$ cat src/rtl/can_tx_scheduler.sv
// can_tx_scheduler
//   Picks the pending TX mailbox with the lowest identifier, starts the bit-level
//   transmitter on it, and acts on the outcome. A lost arbitration re-arbitrates
//   from scratch. A bus error retries until the mailbox hits MAX_RETRY. Host load
//   and abort requests are accepted at any time; an abort that targets the frame
//   on the wire is held until the frame ends.
// Ports
//   clock, reset                  rising-edge clock, synchronous active-high reset
//   mb_load/mb_id_in/mb_abort     host mailbox writes and abort requests
//   bus_idle                      a new frame may start
//   tx_done/tx_arb_lost/tx_error  outcome pulses from the serializer
//   tx_start/tx_sel/tx_id         frame start command to the serializer
//   mb_pending/mb_done/mb_failed  per-mailbox status and completion pulses
//   retry_count                   error-retry count of mailbox tx_sel

// can_tx_mb: one mailbox, holding its ID, pending bit, retry counter and
// deferred-abort flag. All decisions that involve the FSM arrive already
// qualified, so this block never looks at the FSM state directly.
module can_tx_mb #(
  parameter int ID_W      = 11,
  parameter int RETRY_W   = 4,
  parameter int MAX_RETRY = 8
) (
  input  logic               clock,
  input  logic               reset,
  input  logic               load,
  input  logic               abort,
  input  logic [ID_W-1:0]    id_in,
  input  logic               busy,     // this mailbox is in START/ACTIVE
  input  logic               ev_done,  // outcomes, priority already resolved
  input  logic               ev_err,
  input  logic               ev_arb,
  output logic [ID_W-1:0]    id,
  output logic               pending,
  output logic [RETRY_W-1:0] retry,
  output logic               done,
  output logic               failed
);
  localparam logic [RETRY_W:0] MAX_V = (RETRY_W+1)'(MAX_RETRY);

  logic             abort_flag;
  logic             abort_eff;
  logic [RETRY_W:0] retry_inc;

  // An abort arriving in the same cycle as the outcome counts as deferred too.
  assign abort_eff = abort_flag | abort;
  // One extra bit so the increment cannot wrap before the limit compare.
  assign retry_inc = {1'b0, retry} + 1'b1;

  always_ff @(posedge clock) begin
    if (reset) begin
      id         <= '0;
      pending    <= 1'b0;
      retry      <= '0;
      abort_flag <= 1'b0;
      done       <= 1'b0;
      failed     <= 1'b0;
    end else begin
      done   <= 1'b0;
      failed <= 1'b0;
      if (busy) begin
        // Loads are ignored while the frame is in flight.
        if (abort) abort_flag <= 1'b1;
        if (ev_done) begin
          pending    <= 1'b0;
          retry      <= '0;
          done       <= 1'b1;
          abort_flag <= 1'b0;
        end else if (ev_err || ev_arb) begin
          abort_flag <= 1'b0;
          if (abort_eff || (ev_err && retry_inc >= MAX_V)) begin
            pending <= 1'b0;
            retry   <= '0;
            failed  <= 1'b1;
          end else if (ev_err) begin
            retry <= retry_inc[RETRY_W-1:0];
          end
        end
      end else begin
        abort_flag <= 1'b0;
        if (abort) begin
          // Abort beats a simultaneous load; only a live frame reports failure.
          if (pending) failed <= 1'b1;
          pending <= 1'b0;
          retry   <= '0;
        end else if (load) begin
          id      <= id_in;
          pending <= 1'b1;
          retry   <= '0;
        end
      end
    end
  end
endmodule

module can_tx_scheduler #(
  parameter int NUM_MB    = 3,
  parameter int SEL_W     = 2,
  parameter int ID_W      = 11,
  parameter int RETRY_W   = 4,
  parameter int MAX_RETRY = 8
) (
  input  logic               clock,
  input  logic               reset,
  input  logic [NUM_MB-1:0]  mb_load,
  input  logic [ID_W-1:0]    mb_id_in,
  input  logic [NUM_MB-1:0]  mb_abort,
  input  logic               bus_idle,
  input  logic               tx_done,
  input  logic               tx_arb_lost,
  input  logic               tx_error,
  output logic               tx_start,
  output logic [SEL_W-1:0]   tx_sel,
  output logic [ID_W-1:0]    tx_id,
  output logic [NUM_MB-1:0]  mb_pending,
  output logic [NUM_MB-1:0]  mb_done,
  output logic [NUM_MB-1:0]  mb_failed,
  output logic [RETRY_W-1:0] retry_count
);
  localparam logic [1:0] S_IDLE   = 2'd0;
  localparam logic [1:0] S_START  = 2'd1;
  localparam logic [1:0] S_ACTIVE = 2'd2;

  logic [1:0]                      state;
  logic [NUM_MB-1:0][ID_W-1:0]     mb_id;
  logic [NUM_MB-1:0][RETRY_W-1:0]  mb_retry;
  logic [NUM_MB-1:0]               busy, ev_done, ev_err, ev_arb, cand;

  logic             best_found;
  logic [SEL_W-1:0] best_sel;
  logic [ID_W-1:0]  best_id;

  logic out_done, out_err, out_arb;

  // Outcome pulses only count in ACTIVE; done > error > arb_lost.
  assign out_done = (state == S_ACTIVE) && tx_done;
  assign out_err  = (state == S_ACTIVE) && !tx_done && tx_error;
  assign out_arb  = (state == S_ACTIVE) && !tx_done && !tx_error && tx_arb_lost;

  // A mailbox being aborted or rewritten this cycle sits out the arbitration,
  // otherwise we could start a frame that is being dropped or a stale ID.
  assign cand = mb_pending & ~mb_abort & ~mb_load;

  for (genvar i = 0; i < NUM_MB; i++) begin : g_mb
    logic sel_i;
    assign sel_i      = (tx_sel == SEL_W'(i));
    assign busy[i]    = (state != S_IDLE) && sel_i;
    assign ev_done[i] = out_done && sel_i;
    assign ev_err[i]  = out_err  && sel_i;
    assign ev_arb[i]  = out_arb  && sel_i;

    can_tx_mb #(
      .ID_W      (ID_W),
      .RETRY_W   (RETRY_W),
      .MAX_RETRY (MAX_RETRY)
    ) u_mb (
      .clock   (clock),
      .reset   (reset),
      .load    (mb_load[i]),
      .abort   (mb_abort[i]),
      .id_in   (mb_id_in),
      .busy    (busy[i]),
      .ev_done (ev_done[i]),
      .ev_err  (ev_err[i]),
      .ev_arb  (ev_arb[i]),
      .id      (mb_id[i]),
      .pending (mb_pending[i]),
      .retry   (mb_retry[i]),
      .done    (mb_done[i]),
      .failed  (mb_failed[i])
    );
  end

  // Lowest ID wins; strict compare in ascending index order gives ties to the
  // lowest index.
  always_comb begin
    best_found = 1'b0;
    best_sel   = '0;
    best_id    = '0;
    for (int i = 0; i < NUM_MB; i++) begin
      if (cand[i] && (!best_found || mb_id[i] < best_id)) begin
        best_found = 1'b1;
        best_sel   = SEL_W'(i);
        best_id    = mb_id[i];
      end
    end
  end

  always_comb begin
    retry_count = '0;
    for (int i = 0; i < NUM_MB; i++)
      if (tx_sel == SEL_W'(i)) retry_count = mb_retry[i];
  end

  always_ff @(posedge clock) begin
    if (reset) begin
      state    <= S_IDLE;
      tx_start <= 1'b0;
      tx_sel   <= '0;
      tx_id    <= '0;
    end else begin
      tx_start <= 1'b0;
      case (state)
        S_IDLE: begin
          if (bus_idle && best_found) begin
            tx_sel   <= best_sel;
            tx_id    <= best_id;
            tx_start <= 1'b1;  // high for exactly the START cycle
            state    <= S_START;
          end
        end
        S_START:  state <= S_ACTIVE;
        S_ACTIVE: if (tx_done || tx_error || tx_arb_lost) state <= S_IDLE;
        default:  state <= S_IDLE;
      endcase
    end
  end
endmodule
$ cat config.mk
export PLATFORM = ihp-sg13g2
export DESIGN_NAME = can_tx_scheduler
export DESIGN_NICKNAME = d
export VERILOG_FILES = /design/src/rtl/can_tx_scheduler.sv
export SDC_FILE = /design/constraint.sdc
export NUM_CORES = 1
export LEC_CHECK = 0
export BUFFER_PORTS_ARGS = -buffer_cell sg13g2_buf_4
export CORE_UTILIZATION = 35
export DETAILED_ROUTE_END_ITERATION = 7
export SLEW_MARGIN = 10
export SYNTH_ARGS = -nofsm -noshare
export SYNTH_HDL_FRONTEND = slang
export SYNTH_SLANG_ARGS = --single-unit
$ cat constraint.sdc
create_clock -name clock -period 5.65 [get_ports clock]
set_input_delay 1.695 -clock clock [delete_from_list [all_inputs] [get_ports clock]]
set_output_delay 1.695 -clock clock [all_outputs]
set_load 0.005 [all_outputs]
==> flow_summary.yaml, run 1 <==
outcome:
  status: "finished, violations left"
  failed_checks: "fanout limit"
place:
  io_buffer_count: 49
  hpwlAfterDp_um: 12400
  finalWeightedCongestion: 0.453
sta:
  fin_crit_sh_pct: 67.9
  min_period_ns: 3.83
  drv_slew: 0
  drv_fanout: 1
  setup_viol: 0
  tightest_slew_ns: 0.403
  fin_skew_ns: 0.0107
  hold_viol: 0
  max-slew-margin-rel_pct: 83.9
  final.setup.tns_ns: 0
  rsz0062_at_grt: "false"
  max_freq_mhz: 261
power:
  p_per_area_nw_per_um2: 146
  comb_power_share_pct: 5.1
  internal_power_mw: 1.17
  p_clk_share_pct: 43.1
  pwr-share-seq_pct: 51.7
  p_leak_nw: 805
  p_sw_share_pct: 16.5
  peakVddDrop_mv: 2.85
  p_switching_mw: 0.232
clock_tree:
  cts_tree: "built"
  clk_latency_ns: 0.30
  htreeDepth: 4
  cts_resized: 0
  cts_hold_buf: 0
  clockRootBuffer: "buf_8"
  path_clk_slew_ns: 0.03
  clockBufferDepth: 2
  clock-sinks: 73
  post-cts-setup-buffers: 0
  cts_buffers: 17
worst_setup_path:
  crit_arrival_ns: 4.01
  end_kind: "register"
  path_cells: "buf_4 -> nor2_2 -> and2_1 -> nand2b_1 -> a221oi_1 -> or3_1 -> buf_1 -> nand2_2 -> mux2_1 -> a221oi_1 -> a21oi_2 -> a21o_1 -> buf_1 -> mux2_1 -> a21oi_2"
  cp_slowest_cell: "a221oi_1"
  cp_top_family: "compound AO/OA/AOI/OAI gates"
  start_kind: "input port"
  critPathMaxStageDelay_ns: 0.24
  criticalPathCategory: "input port to register"
  path_buf_inv: 3
  path_max_fanout: 8
  required_ns: 5.82
route:
  num_vias: 3835
  drt_iter0_drc: 207
  post_drt_wl_per_cell_um: 23.3
  drcViolationCount: 0
  drt-total-wl_um: 15600
  ant_nets: 0
  viasPerCell: 5.74
  drtPass1Iterations: 4
synthesis:
  synth_top_area_share_pct: 46.1
  synth_cell_types: 32
  yosysTopAreaCell: "dfrbpq_1"
  netlist_instances: 534
  synthTopCellsByArea: "dfrbpq_1, a21oi_1, nand2_1"
  avgSynthCellArea_um2: 14.5
  synth_seq_area_share_pct: 46.1
  netlist_area_um2: 7770
  ys_ff_latch: 73
  yosysWarnings: 1
floorplanning:
  die_area_um2: 33800
  initial_utilization_pct: 35.5
  rows: 39
  coreArea_um2: 21900
  io-pin-count: 50
  die_y_um: 184
  tap_cells: 0
  die_w_um: 184
global_routing:
  grt_pass1_vias: 3963
  grt-ovfl-total: 0
  grt_max_degree: 17
  antenna_found_initial: 0
  grt_pass1_wl_um: 24900
  grt_usage_pct: 6.44
layout:
  nets: 686
  area_delta_synth_final_pct: 24.5
  antennaDiodeCount: 0
  utilization_pct: 44.2
  drive_gt1_share_pct: 12.0
worst_hold_path:
  hold_class: "register to register"
job:
  cap_violations: 0
## metrics by stage
step                setup slack [ns]  total power [mW]  instance area, um^2  hold slack (ns)  cells
finish                          1.82              1.41                 9670            0.293    668
global route                    1.64              1.45                 9670            0.312    668
CTS                             1.87              1.42                 9670            0.297    668
detailed placement              1.55             0.805                 8880            0.289    644
global placement                1.69             0.804                 8880            0.290    644
floorplan                       2.19             0.775                 8290            0.268    606
## synth_stat cells (all sizes together)
cell	number
nor2b	14
nand2b	19
and2	13
or2	2
xnor2	3
a22oi	3
a21o	5
buf	35
nand3b	4
dfrbpq	73
a21oi	87
or3	3
nor3	20
mux2	15
nor4	6
xor2	1
and3	11
nand4	3
nand3	18
nand2	92
inv	29
a221oi	5
nor2	34
tiehi	1
o21ai	37
or4	1
## flip-flops by register name (all words and copies together) (netlist names)
name / count
g_mb.u_mb.failed: 3
state: 2
tx_sel: 2
g_mb.u_mb.pending: 3
tx_start: 1
tx_id: 11
g_mb.u_mb.id: 33
g_mb.u_mb.abort_flag: 3
g_mb.u_mb.done: 3
g_mb.u_mb.retry: 12
## kinds of logic after synthesis
kind of cell,after synthesis,share of synthesized area (%)
xor+xnor,4,0.748
compound gates,137,17.4
simple gates,240,26.4
flops,73,46.1
other cells,1,0.0935
buf+inv,64,5.79
mux,15,3.50
## metal layers
metal	GRT usage [%]	up-vias	wire length, um	share of wire (%)
Metal1	-	2058	-	-
Metal2	15.9	1725	8440	54
Metal3	10.4	52	6960	45
Metal4	0	0	191	1.2
Metal5	0	-	0	0
## worst reg2reg max path, delay by kind of cell (launching register included)
family	cells	stage delay, ns
compound gates	5	0.79
buf+inv	2	0.34
flops	1	0.28
mux	2	0.37
simple gates	4	0.64
## cell type report
class,count,area (um^2)
multi-input cells,396,3730
flip-flops and latches,73,3580
repair buffers,73,885
fillers,1351,12200
clock inverters,7,38.1
tie cells,73,530
inverters,29,158
clock buffers,17,749
## layout by cell type (no fill, tap or decap), types with 4 or more instances in the layout
master	n
nand2_1	90
a21oi_1	77
dfrbpq_1	73
tiehi	73
buf_4	49
o21ai_1	37
inv_1	36
nor2_1	33
buf_1	24
nand2b_1	19
nor3_1	19
nand3_1	18
buf_16	16
mux2_1	15
nor2b_1	14
and2_1	13
and3_1	11
a21oi_2	10
nor4_1	6
a221oi_1	5
a21o_1	5
nand3b_1	4
## worst paths after layout
check                                     startpoint                            endpoint  slack, ns  cells after the start
setup / recovery                         mb_abort[0]               tx_id[1]$_SDFFE_PP0P_       1.82                     15
hold / removal    g_mb[2].u_mb.retry[3]$_SDFFE_PP0P_  g_mb[2].u_mb.retry[3]$_SDFFE_PP0P_       0.29                      1
setup reg to reg   g_mb[0].u_mb.pending$_SDFFE_PP0P_               tx_id[1]$_SDFFE_PP0P_       3.12                     13
hold reg to reg   g_mb[2].u_mb.retry[3]$_SDFFE_PP0P_  g_mb[2].u_mb.retry[3]$_SDFFE_PP0P_       0.29                      1
## power groups by stage
stage	Sequential, mW	Clock, mW	Combinational, mW
4_1_cts	0.728	0.618	0.0719
3_3_place_gp	0.734	0	0.0700
2_1_floorplan	0.730	0	0.0458
5_1_grt	0.729	0.637	0.0814
3_5_place_dp	0.734	0	0.0715
6_report	0.728	0.607	0.0724
Note: power is estimated with default switching activity, not from simulation.
==> inputs of run 2 (changes only) <==
Settings changed: ABC_AREA from default to 1.
Clock period 5.65 ns to 3.85 ns, I/O delays scaled along.
==> flow_summary.yaml, run 2 <==
synthesis:
  ys.flop_type: "dfrbpq_1"
  netlist_area_um2: 7500
  yosysMostFrequentCell: "nand2_1"
  synth-xor-area-share_pct: 0.193
  synth_seq_area_share_pct: 47.7
  synth_common_cells: "nand2_1, dfrbpq_1, inv_1"
  synthMuxAreaShare_pct: 0
  netlist_instances: 544
  yosysWarnings: 1
  synth_compound_area_share_pct: 16.2
  avgSynthCellArea_um2: 13.8
  yosys.area_share.simple_pct: 25.7
  synth_top_area_share_pct: 47.7
  synthTopCellsByArea: "dfrbpq_1, nand2_1, a21oi_1"
  yosysTopAreaCell: "dfrbpq_1"
  ys_ff_latch: 73
  synth_comb_area_leader: "simple AND/OR/NAND/NOR gates"
  synth_cell_types: 29
floorplanning:
  die_w_um: 181
  rows: 38
  die_area_um2: 32900
  initial_utilization_pct: 35.8
  coreArea_um2: 21000
  die_y_um: 181
  io-pin-count: 50
  tap_cells: 0
sta:
  setup_viol: 0
  fin_skew_ns: 0.00435
  final.setup.tns_ns: 0
  drv_slew: 0
  setup_ws_ns: 0.331
  fin_crit_sh_pct: 91.4
  tightest_slew_ns: 0.321
  hold_viol: 0
  min_period_ns: 3.52
  rsz0062_at_grt: "false"
  max-slew-margin-rel_pct: 87.2
  whs_ns: 0.289
  max_freq_mhz: 284
  drv_fanout: 1
layout:
  top_regs: "g_mb.u_mb.id: 33 flops, g_mb.u_mb.retry: 12 flops, tx_id: 11 flops"
  fin_area_um2: 9360
  final_cells: 680
  mostFrequentLayoutCells: "nand2_1, inv_1, dfrbpq_1, tiehi, a21oi_1"
  nets: 698
  largest_register_ffs: 33
  top_register: "g_mb.u_mb.id"
  area_delta_synth_final_pct: 24.7
  layout_commonest_cell: "nand2_1"
  drive_gt1_share_pct: 13.8
  utilization_pct: 44.7
  antennaDiodeCount: 0
route:
  ant_nets: 0
  drt_iter0_drc: 180
  post_drt_wl_per_cell_um: 21.0
  viasPerCell: 5.39
  drt-total-wl_um: 14300
  num_vias: 3668
  drtPass1Iterations: 4
  drcViolationCount: 0
worst_setup_path:
  required_ns: 4.02
  cp_common_cell: "nand2_2"
  crit_arrival_ns: 3.69
  r2r_slack_ns: 0.96
  path_max_fanout: 8
  criticalPathCategory: "input port to register"
  start_kind: "input port"
  end_kind: "register"
  critPathMaxStageDelay_ns: 0.23
  cp_slowest_cell: "nor3_2"
clock_tree:
  htreeDepth: 4
  path_clk_slew_ns: 0.03
  post-cts-setup-buffers: 0
  cts_hold_buf: 0
  cts_tree: "built"
  clockRootBuffer: "buf_8"
  clockBufferDepth: 2
  cts_buffers: 17
  clock-sinks: 73
  clk_latency_ns: 0.29
  cts_resized: 0
worst_hold_path:
  hold_class: "register to register"
global_routing:
  grt_pass1_wl_um: 23600
  grt-ovfl-total: 0
  grt_usage_pct: 6.24
  grt_max_degree: 17
  antenna_found_initial: 0
  grt_pass1_vias: 3856
place:
  dp_cells: 656
  hpwlAfterDp_um: 11600
  io_buffer_count: 49
  finalWeightedCongestion: 0.481
  pre_cts_ws_ns: 0.0970
  placement.cell_area_um2: 8570
power:
  p_leak_nw: 771
  peakVddDrop_mv: 3.61
  total_power_mw: 2.07
  p_per_area_nw_per_um2: 221
job:
  cap_violations: 0
outcome:
  status: "finished, violations left"
  failed_checks: "fanout limit"
-- run 2: path summary, 6_finish.rpt --
path                                           from                         endpoint  depth (start not counted)
hold reg to reg     g_mb[0].u_mb.id[6]$_SDFFE_PP0P_  g_mb[0].u_mb.id[6]$_SDFFE_PP0P_                          2
setup / recovery                        mb_abort[0]            tx_id[7]$_SDFFE_PP0P_                         33
setup reg to reg  g_mb[0].u_mb.pending$_SDFFE_PP0P_            tx_id[7]$_SDFFE_PP0P_                         33
hold / removal      g_mb[0].u_mb.id[6]$_SDFFE_PP0P_  g_mb[0].u_mb.id[6]$_SDFFE_PP0P_                          2
-- run 2: cell type report --
cell class	count	area (um^2)
timing repair buffer	77	914
clock inverter	7	38.1
inverter	72	394
tie	73	530
fill	1305	11600
clock buffer	17	749
multi-input combinational	361	3160
sequential	73	3580
-- run 2: where the power goes --
group / total (mW) / switching (mW) / internal [mW]
registers: 1.07 / 0.00989 / 1.06
logic: 0.109 / 0.0699 / 0.0388
clock network: 0.889 / 0.262 / 0.626
-- run 2: per-layer routing --
layer	share of wire, %	wire, um	vias to the layer above	global-route usage (%)
Metal5	0	0	-	0
Metal3	45	6450	65	10.1
Metal1	-	-	1999	-
Metal2	53	7570	1604	15.4
Metal4	1.9	276	0	0
-- run 2: cells by family (layout without fill, tap and decap cells) --
| group | count (synthesis) | count (layout) |
|---|---|---|
| buffers and inverters | 109 | 173 |
| other | 1 | 73 |
| AOI/OAI and AO/OA | 130 | 130 |
| and+or+nand+nor | 230 | 230 |
| xor gates and xnor gates | 1 | 1 |
| DFF | 73 | 73 |
-- run 2: critical path, delay by kind of cell --
| kind | cells | cell delay (ns) |
|---|---|---|
| compound gates | 3 | 0.36 |
| buf+inv | 4 | 0.43 |
| simple gates | 26 | 1.74 |
==> inputs of run 3 (changes only) <==
Settings changed: SYNTH_HIERARCHICAL from default to 1.
==> flow_summary.yaml, run 3 <==
sta:
  fin_skew_ns: 0.0118
  whs_ns: 0.285
  max_freq_mhz: 289
  tightest_slew_ns: 0.384
  final.setup.tns_ns: 0
  hold_viol: 0
  setup_ws_ns: 0.385
  drv_slew: 0
  max-slew-margin-rel_pct: 84.7
  fin_crit_sh_pct: 90.0
  rsz0062_at_grt: "false"
  min_period_ns: 3.46
  setup_viol: 0
  drv_fanout: 1
place:
  hpwlAfterDp_um: 12000
  pre_cts_ws_ns: 0.107
  finalWeightedCongestion: 0.473
  io_buffer_count: 49
  placement.cell_area_um2: 8980
  dp_cells: 715
synthesis:
  synth_common_cells: "nand2_1, inv_1, dfrbpq_1"
  ys.flop_type: "dfrbpq_1"
  netlist_area_um2: 7720
  yosysMostFrequentCell: "nand2_1"
  synthTopCellsByArea: "dfrbpq_1, nand2_1, a21oi_1"
  synth_seq_area_share_pct: 46.3
  yosysWarnings: 6
  avgSynthCellArea_um2: 13.2
  netlist_instances: 586
  ys_ff_latch: 73
  synth_cell_types: 27
  yosysTopAreaCell: "dfrbpq_1"
  synth_top_area_share_pct: 46.3
route:
  ant_nets: 0
  drtPass1Iterations: 4
  viasPerCell: 5.32
  num_vias: 3928
  drt-total-wl_um: 14800
  drt_iter0_drc: 154
  wl_metal3_um: 6830
  post_drt_wl_per_cell_um: 20.0
  drt-metal2-wl_um: 7730
  wl_metal4_um: 253
  drcViolationCount: 0
clock_tree:
  cts_buffers: 17
  cts_tree: "built"
  clock-sinks: 73
  clockRootBuffer: "buf_8"
  clk_latency_ns: 0.30
  post-cts-setup-buffers: 0
  htreeDepth: 4
  cts_hold_buf: 0
  cts_resized: 0
  path_clk_slew_ns: 0.03
  clockBufferDepth: 2
global_routing:
  grt-ovfl-total: 0
  grt_usage_pct: 6.24
  grt_pass1_wl_um: 24100
  grt_pass1_vias: 3956
  grt_max_degree: 17
  antenna_found_initial: 0
floorplanning:
  coreArea_um2: 21200
  die_w_um: 184
  die_area_um2: 33700
  rows: 38
  tap_cells: 0
  die_y_um: 184
  initial_utilization_pct: 36.4
  io-pin-count: 50
worst_setup_path:
  required_ns: 4.03
  path_max_fanout: 8
  crit_arrival_ns: 3.65
  cp_common_cell: "nand2_1"
  end_kind: "register"
  critPathMaxStageDelay_ns: 0.19
  criticalPathCategory: "input port to register"
  cp_slowest_cell: "a21oi_1"
  start_kind: "input port"
layout:
  utilization_pct: 46.0
  top_register: "g_mb.u_mb/id"
  mostFrequentLayoutCells: "nand2_1, inv_1, dfrbpq_1, tiehi, a21oi_1"
  nets: 757
  area_delta_synth_final_pct: 26.4
  final_cells: 739
  fin_area_um2: 9770
  antennaDiodeCount: 0
  top_regs: "g_mb.u_mb/id: 33 flops, g_mb.u_mb/retry: 12 flops, tx_id: 11 flops"
  largest_register_ffs: 33
  layout_commonest_cell: "nand2_1"
  drive_gt1_share_pct: 14.9
power:
  p_per_area_nw_per_um2: 212
  p_leak_nw: 770
  peakVddDrop_mv: 1.71
  total_power_mw: 2.07
outcome:
  status: "finished, violations left"
  failed_checks: "fanout limit"
worst_hold_path:
  hold_class: "register to register"
job:
  cap_violations: 0
==> run 3: report_power, final <==
part / switching [mW] / internal, mW
Combinational: 0.0679 / 0.0424
Sequential: 0.0153 / 1.06
Clock: 0.260 / 0.627
==> run 3: critical path, delay by kind of cell <==
kind / cells / cell delay [ns]
buf+inv: 5 / 0.66
simple gates: 26 / 1.57
compound gates: 2 / 0.25
==> run 3: area by class of cell <==
type,instances,area (um^2)
Sequential cell,73,3580
Inverter,102,579
Multi-Input combinational cell,390,3380
Clock inverter,7,38.1
Clock buffer,17,749
Timing Repair Buffer,77,914
Tie cell,73,530
Fill cell,1290,11500
==> run 3: cell families after synthesis <==
family | after synthesis | synth area share [%]
AND/OR/NAND/NOR | 268 | 29.2
AO/OA/AOI/OAI | 122 | 14.5
buffers and inverters | 119 | 9.58
flip-flops | 73 | 46.3
other | 4 | 0.376
==> run 3: worst paths after layout <==
check,to,depth (start not counted),slack (ns),from
max,tx_id[7]$_SDFFE_PP0P_,33,0.39,mb_load[0]
min,g_mb[2].u_mb/id[0]$_SDFFE_PP0P_,2,0.28,g_mb[2].u_mb/id[0]$_SDFFE_PP0P_
max reg2reg,tx_id[7]$_SDFFE_PP0P_,33,1.08,g_mb[0].u_mb/pending$_SDFFE_PP0P_
min reg2reg,g_mb[2].u_mb/id[0]$_SDFFE_PP0P_,2,0.28,g_mb[2].u_mb/id[0]$_SDFFE_PP0P_
==> run 3: routing by layer <==
layer,global-route usage (%),up-vias,share of wire (%)
Metal5,0,-,0
Metal3,10.1,70,46
Metal2,15.4,1708,52
Metal1,-,2150,-
Metal4,0,0,1.7
